$ cat src/rtl/mux_pkg.sv
// Shared constants and helpers for the round-robin/fixed-priority mux arbiter.
package mux_pkg;

   localparam int MODE_RR    = 0;
   localparam int MODE_FIXED = 1;

   // Index width for N channels; a single channel still carries a 1-bit index.
   function automatic int sel_width(input int n);
      return (n <= 1) ? 1 : $clog2(n);
   endfunction

endpackage

$ cat src/rtl/rr_arbiter.sv
// N-way arbiter: round-robin from an internal pointer, or fixed lowest-index priority.
module rr_arbiter
   import mux_pkg::*;
#(
   parameter  int N    = 4,
   parameter  int MODE = MODE_RR,
   localparam int M    = sel_width(N)
) (
   input  logic         clk,
   input  logic         rst_n,
   input  logic [N-1:0] req,
   input  logic         advance,
   output logic [N-1:0] gnt,
   output logic [M-1:0] gnt_idx
);

   logic [M-1:0] ptr_q, ptr_d;
   logic [N-1:0] mask;
   logic [N-1:0] masked_req;
   logic [N-1:0] pick;

   // Requests at or above ptr take precedence; if none, wrap to the full request set.
   always_comb begin
      mask       = '0;
      masked_req = '0;
      pick       = '0;
      gnt        = '0;
      gnt_idx    = '0;
      for (int i = 0; i < N; i++) begin
         mask[i] = (MODE == MODE_RR) && (i >= int'(ptr_q));
      end
      masked_req = req & mask;
      pick       = (|masked_req) ? masked_req : req;
      for (int i = N - 1; i >= 0; i--) begin
         if (pick[i]) begin
            gnt     = '0;
            gnt[i]  = 1'b1;
            gnt_idx = M'(i);
         end
      end
   end

   always_comb begin
      ptr_d = ptr_q;
      if (MODE == MODE_RR && advance) begin
         ptr_d = (gnt_idx == M'(N - 1)) ? '0 : gnt_idx + M'(1);
      end
   end

   always_ff @(posedge clk or negedge rst_n) begin
      if (!rst_n) begin
         ptr_q <= '0;
      end else begin
         ptr_q <= ptr_d;
      end
   end

endmodule

$ cat src/rtl/rr_mux_arbiter.sv
// N:1 multiplexer with internal arbitration and a single registered valid/ready output stage.
module rr_mux_arbiter
   import mux_pkg::*;
#(
   parameter  int N    = 4,
   parameter  int W    = 8,
   parameter  int MODE = MODE_RR,
   localparam int M    = sel_width(N)
) (
   input  logic           clk,
   input  logic           rst_n,
   input  logic [N*W-1:0] in_data,
   input  logic [N-1:0]   in_valid,
   output logic [N-1:0]   in_ready,
   output logic [W-1:0]   out_data,
   output logic [M-1:0]   out_sel,
   output logic           out_valid,
   input  logic           out_ready
);

   // Handshake: a word moves on any cycle where valid and ready are both high on that side.
   logic [W-1:0] out_data_q, out_data_d;
   logic [M-1:0] out_sel_q, out_sel_d;
   logic         out_valid_q, out_valid_d;
   logic [N-1:0] gnt;
   logic [M-1:0] gnt_idx;
   logic [W-1:0] sel_data;
   logic         load;
   logic         advance;

   rr_arbiter #(
      .N    (N),
      .MODE (MODE)
   ) u_arb (
      .clk     (clk),
      .rst_n   (rst_n),
      .req     (in_valid),
      .advance (advance),
      .gnt     (gnt),
      .gnt_idx (gnt_idx)
   );

   // in_ready is gated by rst_n so producers see no accept while reset is held.
   assign load     = !out_valid_q || out_ready;
   assign in_ready = {N{rst_n & load}} & gnt;
   assign advance  = |(in_valid & in_ready);

   always_comb begin
      sel_data = '0;
      for (int i = 0; i < N; i++) begin
         if (gnt_idx == M'(i)) begin
            sel_data = in_data[i*W +: W];
         end
      end
   end

   always_comb begin
      out_data_d  = out_data_q;
      out_sel_d   = out_sel_q;
      out_valid_d = out_valid_q;
      if (load) begin
         out_valid_d = advance;
         if (advance) begin
            out_data_d = sel_data;
            out_sel_d  = gnt_idx;
         end
      end
   end

   always_ff @(posedge clk or negedge rst_n) begin
      if (!rst_n) begin
         out_data_q  <= '0;
         out_sel_q   <= '0;
         out_valid_q <= 1'b0;
      end else begin
         out_data_q  <= out_data_d;
         out_sel_q   <= out_sel_d;
         out_valid_q <= out_valid_d;
      end
   end

   assign out_data  = out_data_q;
   assign out_sel   = out_sel_q;
   assign out_valid = out_valid_q;

endmodule

$ cat config.mk
export PLATFORM = asap7
export DESIGN_NAME = rr_mux_arbiter
export DESIGN_NICKNAME = d
export VERILOG_FILES = /design/src/rtl/mux_pkg.sv /design/src/rtl/rr_arbiter.sv /design/src/rtl/rr_mux_arbiter.sv
export SDC_FILE = /design/constraint.sdc
export NUM_CORES = 1
export LEC_CHECK = 0
export BUFFER_PORTS_ARGS = -buffer_cell BUFx2_ASAP7_75t_R
export CORE_MARGIN = 1
export CORE_UTILIZATION = 51
export CORNER = BC
export CTS_BUF_LIST = BUFx4_ASAP7_75t_R
export DETAILED_ROUTE_END_ITERATION = 8
export GPL_TIMING_DRIVEN = 0
export PLACE_DENSITY = 0.93
export SKIP_CTS_REPAIR_TIMING = 1
export SLEW_MARGIN = 20
export SYNTH_ARGS = -nofsm -noshare
export SYNTH_HDL_FRONTEND = slang
export SYNTH_SLANG_ARGS = --single-unit
$ cat constraint.sdc
# times in ps, capacitances in fF
create_clock -name clk -period 420 [get_ports clk]
set_input_delay 21 -clock clk [delete_from_list [all_inputs] [get_ports clk]]
set_output_delay 21 -clock clk [all_outputs]
set_load 2 [all_outputs]
$ cat asap7_excerpts/config.mk
# Some lines of asap7/config.mk
# The design's config.mk overrides what is set with ?=.
export DONT_USE_CELLS          = *x1p*_ASAP7* *xp*_ASAP7*
export DONT_USE_CELLS          += SDF* ICG*
export IO_PLACER_H             ?= M4
export IO_PLACER_V             ?= M5
export PLACE_DENSITY ?= 0.60
export MIN_ROUTING_LAYER       ?= M2
export MIN_CLK_ROUTING_LAYER   ?= M4
export MAX_ROUTING_LAYER       ?= M7
$ cat asap7_excerpts/tech.lef
# Some lines of asap7/lef/asap7_tech_1x_201209.lef
LAYER M2
  TYPE ROUTING ;
  DIRECTION HORIZONTAL ;
  WIDTH 0.018 ;
  PITCH 0.045 0.036 ;
END M2
LAYER M3
  TYPE ROUTING ;
  DIRECTION VERTICAL ;
  PITCH 0.036 ;
  WIDTH 0.018 ;
END M3
LAYER M4
  TYPE ROUTING ;
  DIRECTION HORIZONTAL ;
  PITCH 0.048 ;
  WIDTH 0.024 ;
END M4
LAYER M5
  TYPE ROUTING ;
  DIRECTION VERTICAL ;
  PITCH 0.048 ;
  WIDTH 0.024 ;
END M5
LAYER M6
  TYPE ROUTING ;
  DIRECTION HORIZONTAL ;
  PITCH 0.064 ;
  WIDTH 0.032 ;
END M6
LAYER M7
  TYPE ROUTING ;
  DIRECTION VERTICAL ;
  PITCH 0.064 ;
  WIDTH 0.032 ;
  TYPE ROUTING ;
  DIRECTION VERTICAL ;
END M7
# Some lines of asap7/lef/asap7sc7p5t_28_R_1x_220121a.lef
SITE asap7sc7p5t
  CLASS CORE ;
  SIZE 0.054 BY 0.270 ;
END asap7sc7p5t
$ cat asap7_excerpts/setRC.tcl
# Some lines of asap7/setRC.tcl
# kohm/um and fF/um, for estimates until the routed wires are extracted.
set_layer_rc -layer M2 -resistance 4.62311E-02 -capacitance 1.84542E-01
set_layer_rc -layer M3 -resistance 3.63251E-02 -capacitance 1.53955E-01
set_layer_rc -layer M4 -resistance 2.03083E-02 -capacitance 1.89434E-01
set_layer_rc -layer M5 -resistance 1.93005E-02 -capacitance 1.71593E-01
set_layer_rc -layer M6 -resistance 1.18619E-02 -capacitance 1.76146E-01
set_layer_rc -layer M7 -resistance 1.25311E-02 -capacitance 1.47030E-01
set_wire_rc -signal -resistance 3.23151E-02 -capacitance 1.73323E-01
set_wire_rc -clock -resistance 5.13971E-02 -capacitance 1.44549E-01
$ cat asap7_excerpts/cells.lib
/* An excerpt, not the whole library; the values are those that the flow read. It holds, for a
   selection of cell families, the type with the most total area after synthesis of run 1. It also
   covers part of the worst setup path after synthesis of run 1. Some of that path's arcs have their
   delay table, with only the index points near the path's slews and loads. Of an arc's conditions,
   only those that set its delay on the path are kept. Units and nominal conditions, the same in
   each file, are given once. Other cells, attributes and tables are omitted. */
/* asap7/lib/NLDM/asap7sc7p5t_AO_RVT_FF_nldm_211120.lib.gz */
library (asap7sc7p5t_AO_RVT_FF_nldm_211120) {
  delay_model : table_lookup;
  capacitive_load_unit (1,ff);
  leakage_power_unit : "1pW";
  time_unit : "1ps";
  voltage_unit : "1V";
  input_threshold_pct_fall : 50;
  input_threshold_pct_rise : 50;
  nom_temperature : 0;
  nom_voltage : 0.77;
  output_threshold_pct_fall : 50;
  output_threshold_pct_rise : 50;
  slew_lower_threshold_pct_fall : 10;
  slew_lower_threshold_pct_rise : 10;
  slew_upper_threshold_pct_fall : 90;
  slew_upper_threshold_pct_rise : 90;
  operating_conditions (PVT_0P77V_0C) {
    process : 1;
    temperature : 0;
    voltage : 0.77;
  }
  lu_table_template (delay_template_7x7_x1) {
    variable_1 : input_net_transition;
    variable_2 : total_output_net_capacitance;
  }
  cell (AOI22x1_ASAP7_75t_R) {
    area : 0.1458;
    pin (Y) {
      direction : output;
      function : "(!A1 * !B1) + (!A1 * !B2) + (!A2 * !B1) + (!A2 * !B2)";
      timing () {
        related_pin : "B1";
        timing_sense : negative_unate;
        timing_type : combinational;
        when : "(!A1 * A2 * B2)";
        cell_rise (delay_template_7x7_x1) {
          index_1 ("5, 10");
          index_2 ("0.72, 1.44");
          values ( \
            "9.34232, 11.2018", \
            "10.5773, 12.4419" \
          );
        }
      }
    }
    pin (A1) {
      direction : input;
      capacitance : 1.19891;
    }
    pin (A2) {
      direction : input;
      capacitance : 1.33496;
    }
    pin (B1) {
      direction : input;
      capacitance : 1.10319;
    }
    pin (B2) {
      direction : input;
      capacitance : 1.24856;
    }
  }
}
/* asap7/lib/NLDM/asap7sc7p5t_INVBUF_RVT_FF_nldm_220122.lib.gz */
library (asap7sc7p5t_INVBUF_RVT_FF_nldm_211120) {
  lu_table_template (delay_template_7x7_x1) {
    variable_1 : input_net_transition;
    variable_2 : total_output_net_capacitance;
  }
  cell (BUFx6f_ASAP7_75t_R) {
    area : 0.1458;
    pin (Y) {
      direction : output;
      function : "A";
      timing () {
        related_pin : "A";
        timing_sense : positive_unate;
        timing_type : combinational;
        cell_fall (delay_template_7x7_x1) {
          index_1 ("10, 20, 40");
          index_2 ("2.88, 5.76, 11.52, 23.04");
          values ( \
            "13.3651, 14.9841, 17.745, 22.5971", \
            "16.4406, 18.0847, 20.795, 25.6444", \
            "20.8547, 22.59, 25.426, 30.38" \
          );
        }
      }
    }
    pin (A) {
      direction : input;
      capacitance : 1.33316;
    }
  }
  cell (INVx1_ASAP7_75t_R) {
    area : 0.04374;
    leakage_power () {
      value : 32.6162;
    }
    pin (Y) {
      direction : output;
      function : "!A";
    }
    pin (A) {
      direction : input;
      capacitance : 0.683716;
    }
  }
}
/* asap7/lib/NLDM/asap7sc7p5t_OA_RVT_FF_nldm_211120.lib.gz */
library (asap7sc7p5t_OA_RVT_FF_nldm_211120) {
  lu_table_template (delay_template_7x7_x1) {
    variable_1 : input_net_transition;
    variable_2 : total_output_net_capacitance;
  }
  cell (OA222x2_ASAP7_75t_R) {
    area : 0.17496;
    leakage_power () {
      value : 140.729;
    }
    pin (Y) {
      direction : output;
      function : "(A1 * B1 * C1) + (A1 * B1 * C2) + (A1 * B2 * C1) + (A1 * B2 * C2) + (A2 * B1 * C1) + (A2 * B1 * C2) + (A2 * B2 * C1) + (A2 * B2 * C2)";
      timing () {
        related_pin : "C2";
        timing_sense : positive_unate;
        timing_type : combinational;
        when : "(A1 * A2 * B1 * B2 * !C1)";
        cell_fall (delay_template_7x7_x1) {
          index_1 ("5, 10, 20");
          index_2 ("1.44, 2.88");
          values ( \
            "23.0028, 25.7002", \
            "24.1468, 26.8424", \
            "26.5733, 29.2877" \
          );
        }
      }
    }
    pin (A1) {
      direction : input;
      capacitance : 0.652848;
    }
    pin (A2) {
      direction : input;
      capacitance : 0.609361;
    }
    pin (B1) {
      direction : input;
      capacitance : 0.608128;
    }
    pin (B2) {
      direction : input;
      capacitance : 0.56258;
    }
    pin (C1) {
      direction : input;
      capacitance : 0.611638;
    }
    pin (C2) {
      direction : input;
      capacitance : 0.578249;
    }
  }
}
/* asap7/lib/NLDM/asap7sc7p5t_SIMPLE_RVT_FF_nldm_211120.lib.gz */
library (asap7sc7p5t_SIMPLE_RVT_FF_nldm_250407) {
  lu_table_template (delay_template_7x7) {
    variable_1 : input_net_transition;
    variable_2 : total_output_net_capacitance;
  }
  cell (AND2x2_ASAP7_75t_R) {
    area : 0.08748;
    pin (Y) {
      direction : output;
      function : "(A * B)";
      timing () {
        related_pin : "B";
        timing_sense : positive_unate;
        timing_type : combinational;
        cell_fall (delay_template_7x7) {
          index_1 ("5, 10, 20");
          index_2 ("1.44, 2.88");
          values ( \
            "13.9294, 16.1726", \
            "15.5715, 17.8149", \
            "18.7696, 20.9977" \
          );
        }
      }
    }
    pin (A) {
      direction : input;
      capacitance : 0.565527;
    }
    pin (B) {
      direction : input;
      capacitance : 0.577011;
    }
  }
  cell (OR3x1_ASAP7_75t_R) {
    area : 0.08748;
    pin (Y) {
      direction : output;
      function : "(A) + (B) + (C)";
      timing () {
        related_pin : "B";
        timing_sense : positive_unate;
        timing_type : combinational;
        cell_fall (delay_template_7x7) {
          index_1 ("5, 10, 20");
          index_2 ("0.72, 1.44, 2.88");
          values ( \
            "19.2169, 21.7814, 26.0397", \
            "20.2748, 22.8326, 27.0857", \
            "22.4748, 25.0305, 29.2927" \
          );
        }
      }
    }
    pin (A) {
      direction : input;
      capacitance : 0.653695;
    }
    pin (B) {
      direction : input;
      capacitance : 0.613187;
    }
    pin (C) {
      direction : input;
      capacitance : 0.646268;
    }
  }
}
/* asap7/lib/NLDM/asap7sc7p5t_SEQ_RVT_FF_nldm_220123.lib */
library (asap7sc7p5t_SEQ_RVT_FF_nldm_220123) {
  lu_table_template (delay_template_7x7) {
    variable_1 : input_net_transition;
    variable_2 : total_output_net_capacitance;
  }
  cell (DFFASRHQNx1_ASAP7_75t_R) {
    area : 0.37908;
    leakage_power () {
      value : 190.671;
    }
    pin (QN) {
      direction : output;
      function : "IQN";
      timing () {
        related_pin : "CLK";
        timing_sense : non_unate;
        timing_type : rising_edge;
        cell_fall (delay_template_7x7) {
          index_1 ("5, 10");
          index_2 ("0.72, 1.44, 2.88");
          values ( \
            "36.5224, 40.4407, 46.7566", \
            "38.0546, 41.9779, 48.2945" \
          );
        }
      }
    }
    pin (CLK) {
      direction : input;
      capacitance : 0.503152;
    }
    pin (D) {
      direction : input;
      capacitance : 0.623429;
    }
    pin (RESETN) {
      direction : input;
      capacitance : 0.802909;
    }
    pin (SETN) {
      direction : input;
      capacitance : 1.16446;
    }
    ff (IQN,IQNN) {
      clear : "!SETN";
      clocked_on : "CLK";
      next_state : "!D";
      preset : "!RESETN";
    }
  }
}
# Cells and area after synthesis of run 1, for the excerpt's cell types
# synth_cells_by_type
lib_cell	n	area_um2
DFFASRHQNx1	13	4.928
INVx1	39	1.706
OA222x2	8	1.400
BUFx6f	9	1.312
AOI22x1	8	1.166
AND2x2	3	0.262
OR3x1	3	0.262
types not in the excerpt (16)	47	4.899
all cells	130	15.936

# Worst setup path after synthesis of run 1, arc by arc
# Ideal clock, no wire load.
# synth_path_start
path_type	reg-to-reg
launch_clock_arrival_ps	0.0
# synth_path_arcs
lib_cell	arc	edges	input_slew_ps	fanout	output_load_fF	cell_delay_ps
DFFASRHQNx1	CLK->QN	rise->fall	0.0	1	1.33	38.3
BUFx6f	A->Y	fall->fall	18.3	9	8.53	18.9
AO21x1	A1->Y	fall->fall	10.9	1	0.58	15.6
AND2x2	B->Y	fall->fall	6.5	1	0.61	13.1
OR3x1	B->Y	fall->fall	5.3	1	1.33	21.5
BUFx6f	A->Y	fall->fall	11.6	9	5.73	15.5
OA222x2	C2->Y	fall->fall	8.3	1	1.10	23.1
AOI22x1	B1->Y	fall->rise	9.0	1	0.62	10.1
# synth_capture
arrival_ps	156.1
required_time_ps	404.6
slack_ps	248.6

==> reports/results.ini, run 1 <==
[placed_design]
hpwlAfterDp_um=328
dp_cells=233
gp_congestion=0.491
io_buffers=51

[detailed_routing]
vias=1459
firstDrtPassIters=2
via_per_inst=6.03
drt_iter0_drc=26
wire_per_inst_um=1.59
m4WireLength_um=42
drc=0
routed_wl_um=385
routed-wl-m3_um=203
final_antenna_net_count=0
m2_length_um=109

[synthesis]
syn_area_um2=15.9
avgSynthCellArea_um2=0.123
synthTopCellsByArea=DFFASRHQNx1 31%, INVx1 11%, OA222x2 8.8%, BUFx6f 8.2%, AOI22x1 7.3%
synthArstFlopShare_pct=100
post_synth_num_cell_types=23
yosysMostFrequentCell=INVx1
ys_warn_count=1
ys_seq_elements=13
ys.flop_type=DFFASRHQNx1
synth_common_cells=39 x INVx1, 13 x DFFASRHQNx1, 10 x AOI21x1, 9 x BUFx6f
ys_seq_area_share_pct=30.9
synth_top_area_share_pct=30.9
yosys.area.top_type=DFFASRHQNx1
syn-instance-count=130

[power]
vdd_drop_max_mv=5.94
p_comb_share_pct=55.1
internal-power_w=0.000156
p_per_area_nw_per_um2=11300
cellLeakagePower_nw=10.8
netSwitchingFraction_pct=37.5
pwr-share-seq_pct=29.5
power.net_switching_w=0.0000938
clock_power_share_pct=15.3

[floorplanning]
die-area_um2=57.6
die_h_um=7.59
ios=54
start_util_pct=53.1
fp-row-count=20
coreArea_um2=30.0
die_w_um=7.59

[sta]
period_minus_slack_ps=215
finalCritPeriodShare_pct=51.3
setup_viol=0
finClkSkew_ps=1.60
hold_slack_ps=-0.359
rsz0062_at_grt=false
tightestPinTransition_ps=43.7
drv_slew=0
finalHoldViolations=2
fmax_mhz=4640
finalSetupTns_ps=0
relSlewSlack_pct=86.4

[final_layout]
syn_to_final_growth_pct=38.8
layoutNonFillerInstCount=242
nets=242
antenna_cells=0
drive_above_1_share_pct=47.0

[cts]
htree_levels=1
cts_num_sinks=13
cts-root-buf=BUFx4
cts_tree=built
cts_buffers=3
clockBufferDepth=2
insertion_delay_ps=37
clk_pin_slew_ps=13

[worst_setup_path]
rr_startpoint=out_valid
path_class=flip-flop to primary output
worstPathArrival_ps=194
cp.required_ps=399
crit_start=u_arb.ptr_q[1]
cp_max_fo=9
crit_path_end_kind=primary output
startpoint_type=flip-flop

[grt]
overflow=0
grt.total_usage_pct=8.31
grt_pass1_vias=1464
grt_pass1_wl_um=628
grt_max_degree=15

[outcome]
violations=negative hold slack
status=finished with violations

[worst_hold_path]
min-delay-start=in_data[0]
hold_class=input pin to flip-flop

[flow_run]
maxCapViolations=0

==> placed cells by master (no fill, tap or decap) <==
cell type    netlist  layout
AND2x2             3       3
AND4x1             1       1
AO21x1             5       5
AO221x1            2       2
AOI21x1           10      10
AOI22x1            8       8
BUFx2              0      56
BUFx4              0       4
BUFx4f             1       1
BUFx6f             9       9
DFFASRHQNx1       13      13
INVx1             39      39
INVx3              1       1
NAND2x1            3       3
NOR2x1             8       8
NOR2x2             1       1
OA211x2            3       3
OA21x2             7       7
OA222x2            8       8
OA22x2             1       1
OAI21x1            1       1
OAI22x1            1       1
OR2x2              1       1
OR3x1              3       3
TIEHIx1            1      13
==> per-stage QoR <==
step	utilization, %	hold WS [ps]	total power (W)	instance area, um^2	setup WS, ps
detailed placement	71.1	25.5	0.000212	21.3	233
CTS	72.4	-12.0	0.000249	21.8	207
global placement	71.1	25.5	0.000208	21.3	234
finish	73.6	-0.359	0.000250	22.1	205
global route	73.6	0.635	0.000257	22.1	200
floorplan	-	4.10	0.000178	16.5	249
==> power groups by stage <==
| stage | registers [W] | clock network (W) | logic (W) |
|---|---|---|---|
| floorplan | 0.0000733 | 0 | 0.000105 |
| global placement | 0.0000742 | 0 | 0.000133 |
| detailed placement | 0.0000749 | 0 | 0.000137 |
| CTS | 0.0000739 | 0.0000379 | 0.000137 |
| global route | 0.0000745 | 0.0000393 | 0.000143 |
| finish | 0.0000738 | 0.0000383 | 0.000138 |
==> cell type report <==
type	instances	area, um^2
Sequential cell	13	4.93
Timing Repair Buffer	56	4.08
Clock buffer	4	0.408
Buffer	10	1.43
Inverter	40	1.78
Fill cell	154	7.92
Tap cell	40	1.17
Multi-Input combinational cell	66	7.76
Tie cell	13	0.569
==> path summary, 6_finish.rpt <==
check                      slack (ps)           to  cells after the start
max in group asynchronous         376  out_data[4]                      4
hold reg to reg                    39  out_data[2]                      1
setup reg to reg                  235  out_data[7]                      6
setup / recovery                  205  in_ready[3]                      7
min in group asynchronous           9  out_data[5]                      3
hold / removal                   -0.4  out_data[0]                      3
==> per-layer routing <==
metal | GRT usage [%] | vias to the layer above | part of all wire (%)
M7 | 0 | - | 0
M4 | 2.78 | 34 | 11
M6 | 0 | 0 | 0
M3 | 18.5 | 118 | 53
M1 | - | 561 | -
M2 | 15.1 | 746 | 28
M5 | 4.15 | 0 | 7.8
==> critical path, stage by stage, from the launching register on <==
cell         delay, ps
DFFASRHQNx1         43
BUFx6f              19
AO21x1              17
AND2x2              13
OR3x1               22
BUFx6f              16
NOR2x1               7
BUFx2               16
==> cell families after synthesis <==
family | share of synthesized area (%)
DFF | 30.9
other | 0.274
AOI/OAI and AO/OA | 37.2
buffers and inverters | 20.1
and+or+nand+nor | 11.4
==> flip-flops by register name, indices dropped and copies added (netlist names) <==
register and flops:
out_sel 2, u_arb.ptr_q 2, out_valid 1, out_data 8
Power figures use the tool's default switching activity.
==> inputs of run 2 (changes only) <==
--- a/config.mk
+++ b/config.mk
@@ -6,13 +6,14 @@
 export NUM_CORES = 1
 export LEC_CHECK = 0
 export BUFFER_PORTS_ARGS = -buffer_cell BUFx2_ASAP7_75t_R
+export CORE_ASPECT_RATIO = 2
 export CORE_MARGIN = 1
-export CORE_UTILIZATION = 51
+export CORE_UTILIZATION = 45
 export CORNER = BC
 export CTS_BUF_LIST = BUFx4_ASAP7_75t_R
 export DETAILED_ROUTE_END_ITERATION = 8
 export GPL_TIMING_DRIVEN = 0
-export PLACE_DENSITY = 0.93
+export PLACE_DENSITY = 0.88
 export SKIP_CTS_REPAIR_TIMING = 1
 export SLEW_MARGIN = 20
 export SYNTH_ARGS = -nofsm -noshare
==> constraint.sdc (replaced) <==
# times in ps, capacitances in fF
create_clock -name clk -period 190 [get_ports clk]
set_input_delay 9.5 -clock clk [delete_from_list [all_inputs] [get_ports clk]]
set_output_delay 9.5 -clock clk [all_outputs]
set_load 2 [all_outputs]
==> run 2 against run 1 <==
  * The flow finishes with violations (negative hold slack, negative setup slack)
  * Largest cell class unchanged
  * Register-to-register slack got worse by 240 ps
  * Utilization fell by 2.5 points
  * Sequential share of layout area shrank 1.7 points
  * Final area rose by 8.3%
  * Clock power increased by 120%
  * Routed wire length decreased by 1.6%
  * Total power grew 130%
  * Die area grew 12%
  * Critical path type unchanged
  * Non-clock buffer count grew 14
  * Clock skew grew 0.18 ps
  * Critical path depth stayed put
==> reports/results.ini, run 2 (synthesis results as in run 1) <==
[outcome]
status=finished with violations
violations=negative hold slack, negative setup slack

[cts]
insertion_delay_ps=37  ; about the same
clockBufferDepth=2  ; unchanged
cts_buffers=3  ; unchanged
cts-root-buf=BUFx4
clk_pin_slew_ps=14  ; about the same
htree_levels=1  ; unchanged
cts_tree=built
cts_num_sinks=13  ; unchanged

[detailed_routing]
drt_iter0_drc=35  ; +35%
vias=1443  ; -1.1%
firstDrtPassIters=4  ; +2
routed_wl_um=379  ; -1.6%
wire_per_inst_um=1.37  ; -14%
drc=0  ; unchanged
via_per_inst=5.23  ; -13%
final_antenna_net_count=0  ; unchanged

[sta]
tightestPinTransition_ps=42.4  ; -1.28 ps
fmax_mhz=5200
period_minus_slack_ps=192
drv_slew=0  ; unchanged
finalCritPeriodShare_pct=101
setup_viol=4  ; +4
hold_slack_ps=-1.21  ; -0.853 ps
finClkSkew_ps=1.78  ; +0.179 ps
layout_setup_ws_ps=-2.13  ; -207 ps
finalHoldViolations=9  ; +7
finalSetupTns_ps=-4.02  ; -4.02 ps
relSlewSlack_pct=86.8  ; +0.40 points
rsz0062_at_grt=true

[grt]
overflow=0  ; unchanged
grt_max_degree=15  ; unchanged
grt_pass1_wl_um=567  ; -9.7%
grt_pass1_vias=1340  ; -8.5%
grt.total_usage_pct=6.95  ; -1.4 points

[final_layout]
postLayoutCellArea_um2=24.0  ; +8.3%
syn_to_final_growth_pct=50.3
final_common_cell=BUFx2
most-common-layout-cells=61 x BUFx2, 38 x INVx1, 13 x DFFASRHQNx1, 13 x TIEHIx1
antenna_cells=0  ; unchanged
drive_above_1_share_pct=51.4  ; +4.4 points
largest_reg_flops=8  ; unchanged
nets=256  ; +5.8%

[worst_hold_path]
hold_class=input pin to flip-flop

[worst_setup_path]
cp.required_ps=181  ; -219 ps
crit_path_end_kind=primary output
crit_start=u_arb.ptr_q[1]
startpoint_type=flip-flop
path_cells=BUFx6f -> AO21x1 -> AND2x2 -> OR3x1 -> BUFx6f -> NOR2x2 -> BUFx3
crit_slowest_cell=DFFASRHQNx1
rr_endpoint=out_data[0]
worstPathArrival_ps=183  ; -12 ps
crit_path_end=in_ready[3]
cp_max_fo=6  ; -3
ff2ff_path_depth=8  ; +2
slowest_delay_ps=43  ; about the same
rr_startpoint=u_arb.ptr_q[1]
path_class=flip-flop to primary output
timing.critical_path.mode_cell=BUFx6f
reg2reg_slack_ps=-0.8  ; -236 ps

[floorplanning]
die_h_um=10.4  ; +37%
fp-row-count=30  ; +50%
die_w_um=6.21  ; -18%
die-area_um2=64.6  ; +12%
ios=54  ; unchanged
start_util_pct=47.3  ; -5.7 points
coreArea_um2=33.7  ; +12%

[placed_design]
hpwlAfterDp_um=317  ; -3.4%
io_buffers=51  ; unchanged
gp_congestion=0.509  ; +3.7%
place_area_um2=21.9  ; +2.7%

[power]
vdd_drop_max_mv=7.17  ; +21%
p_total_w=0.000580  ; +130%
cellLeakagePower_nw=11.8  ; +9.9%
p_per_area_nw_per_um2=24200  ; +110%

[flow_run]
maxCapViolations=0  ; unchanged

## run 2: cell count changes in the layout (fill, tap and decap cells not counted), sizes merged
cell,previous run,this run
BUF,70,84
## run 2: cell type report
cell class	instances	area (um^2)
buffer	9	1.31
clock buffer	4	0.408
fill	206	9.72
inverter	40	1.79
multi-input combinational	66	7.81
sequential	13	4.93
tap	60	1.75
tie	13	0.569
timing repair buffer	71	5.38
## run 2: routing by layer
layer	GRT usage, %	wire length [um]
M6	0	0
M5	5.54	39
M4	2.71	37
M2	11.7	109
M3	14.0	193
M7	0	0
## run 2: worst min path at each step
stage	startpoint	endpoint	slack (ps)	cells past startpoint
floorplan	rst_n	out_data[0]	-7	0
global placement	rst_n	out_valid	14	1
detailed placement	rst_n	out_sel[0]	14	1
CTS	rst_n	out_sel[0]	-23	1
global route	in_data[22]	out_data[6]	0.4	4
finish	in_data[22]	out_data[6]	-1	4
## run 2: through the flow
step                setup slack [ps]  std cells  util (%)
floorplan                       18.6        142         -
global route                   -4.79        276      71.1
global placement                7.48        253      65.1
detailed placement              6.18        253      65.1
CTS                            -9.78        257      66.3
finish                         -2.13        276      71.1
## run 2: worst max-delay path: cells and delay by family (launching register included)
kind	cells	cell delay (ps)
buf+inv	3	46
flops	1	43
compound gates	1	14
simple gates	3	42
## run 2: report_power, final
group | total, W | internal (W) | switching [W]
sequential | 0.000162 | 0.000139 | 0.0000230
combinational | 0.000333 | 0.000178 | 0.000155
clock | 0.0000847 | 0.0000501 | 0.0000346
total | 0.000580 | 0.000368 | 0.000212
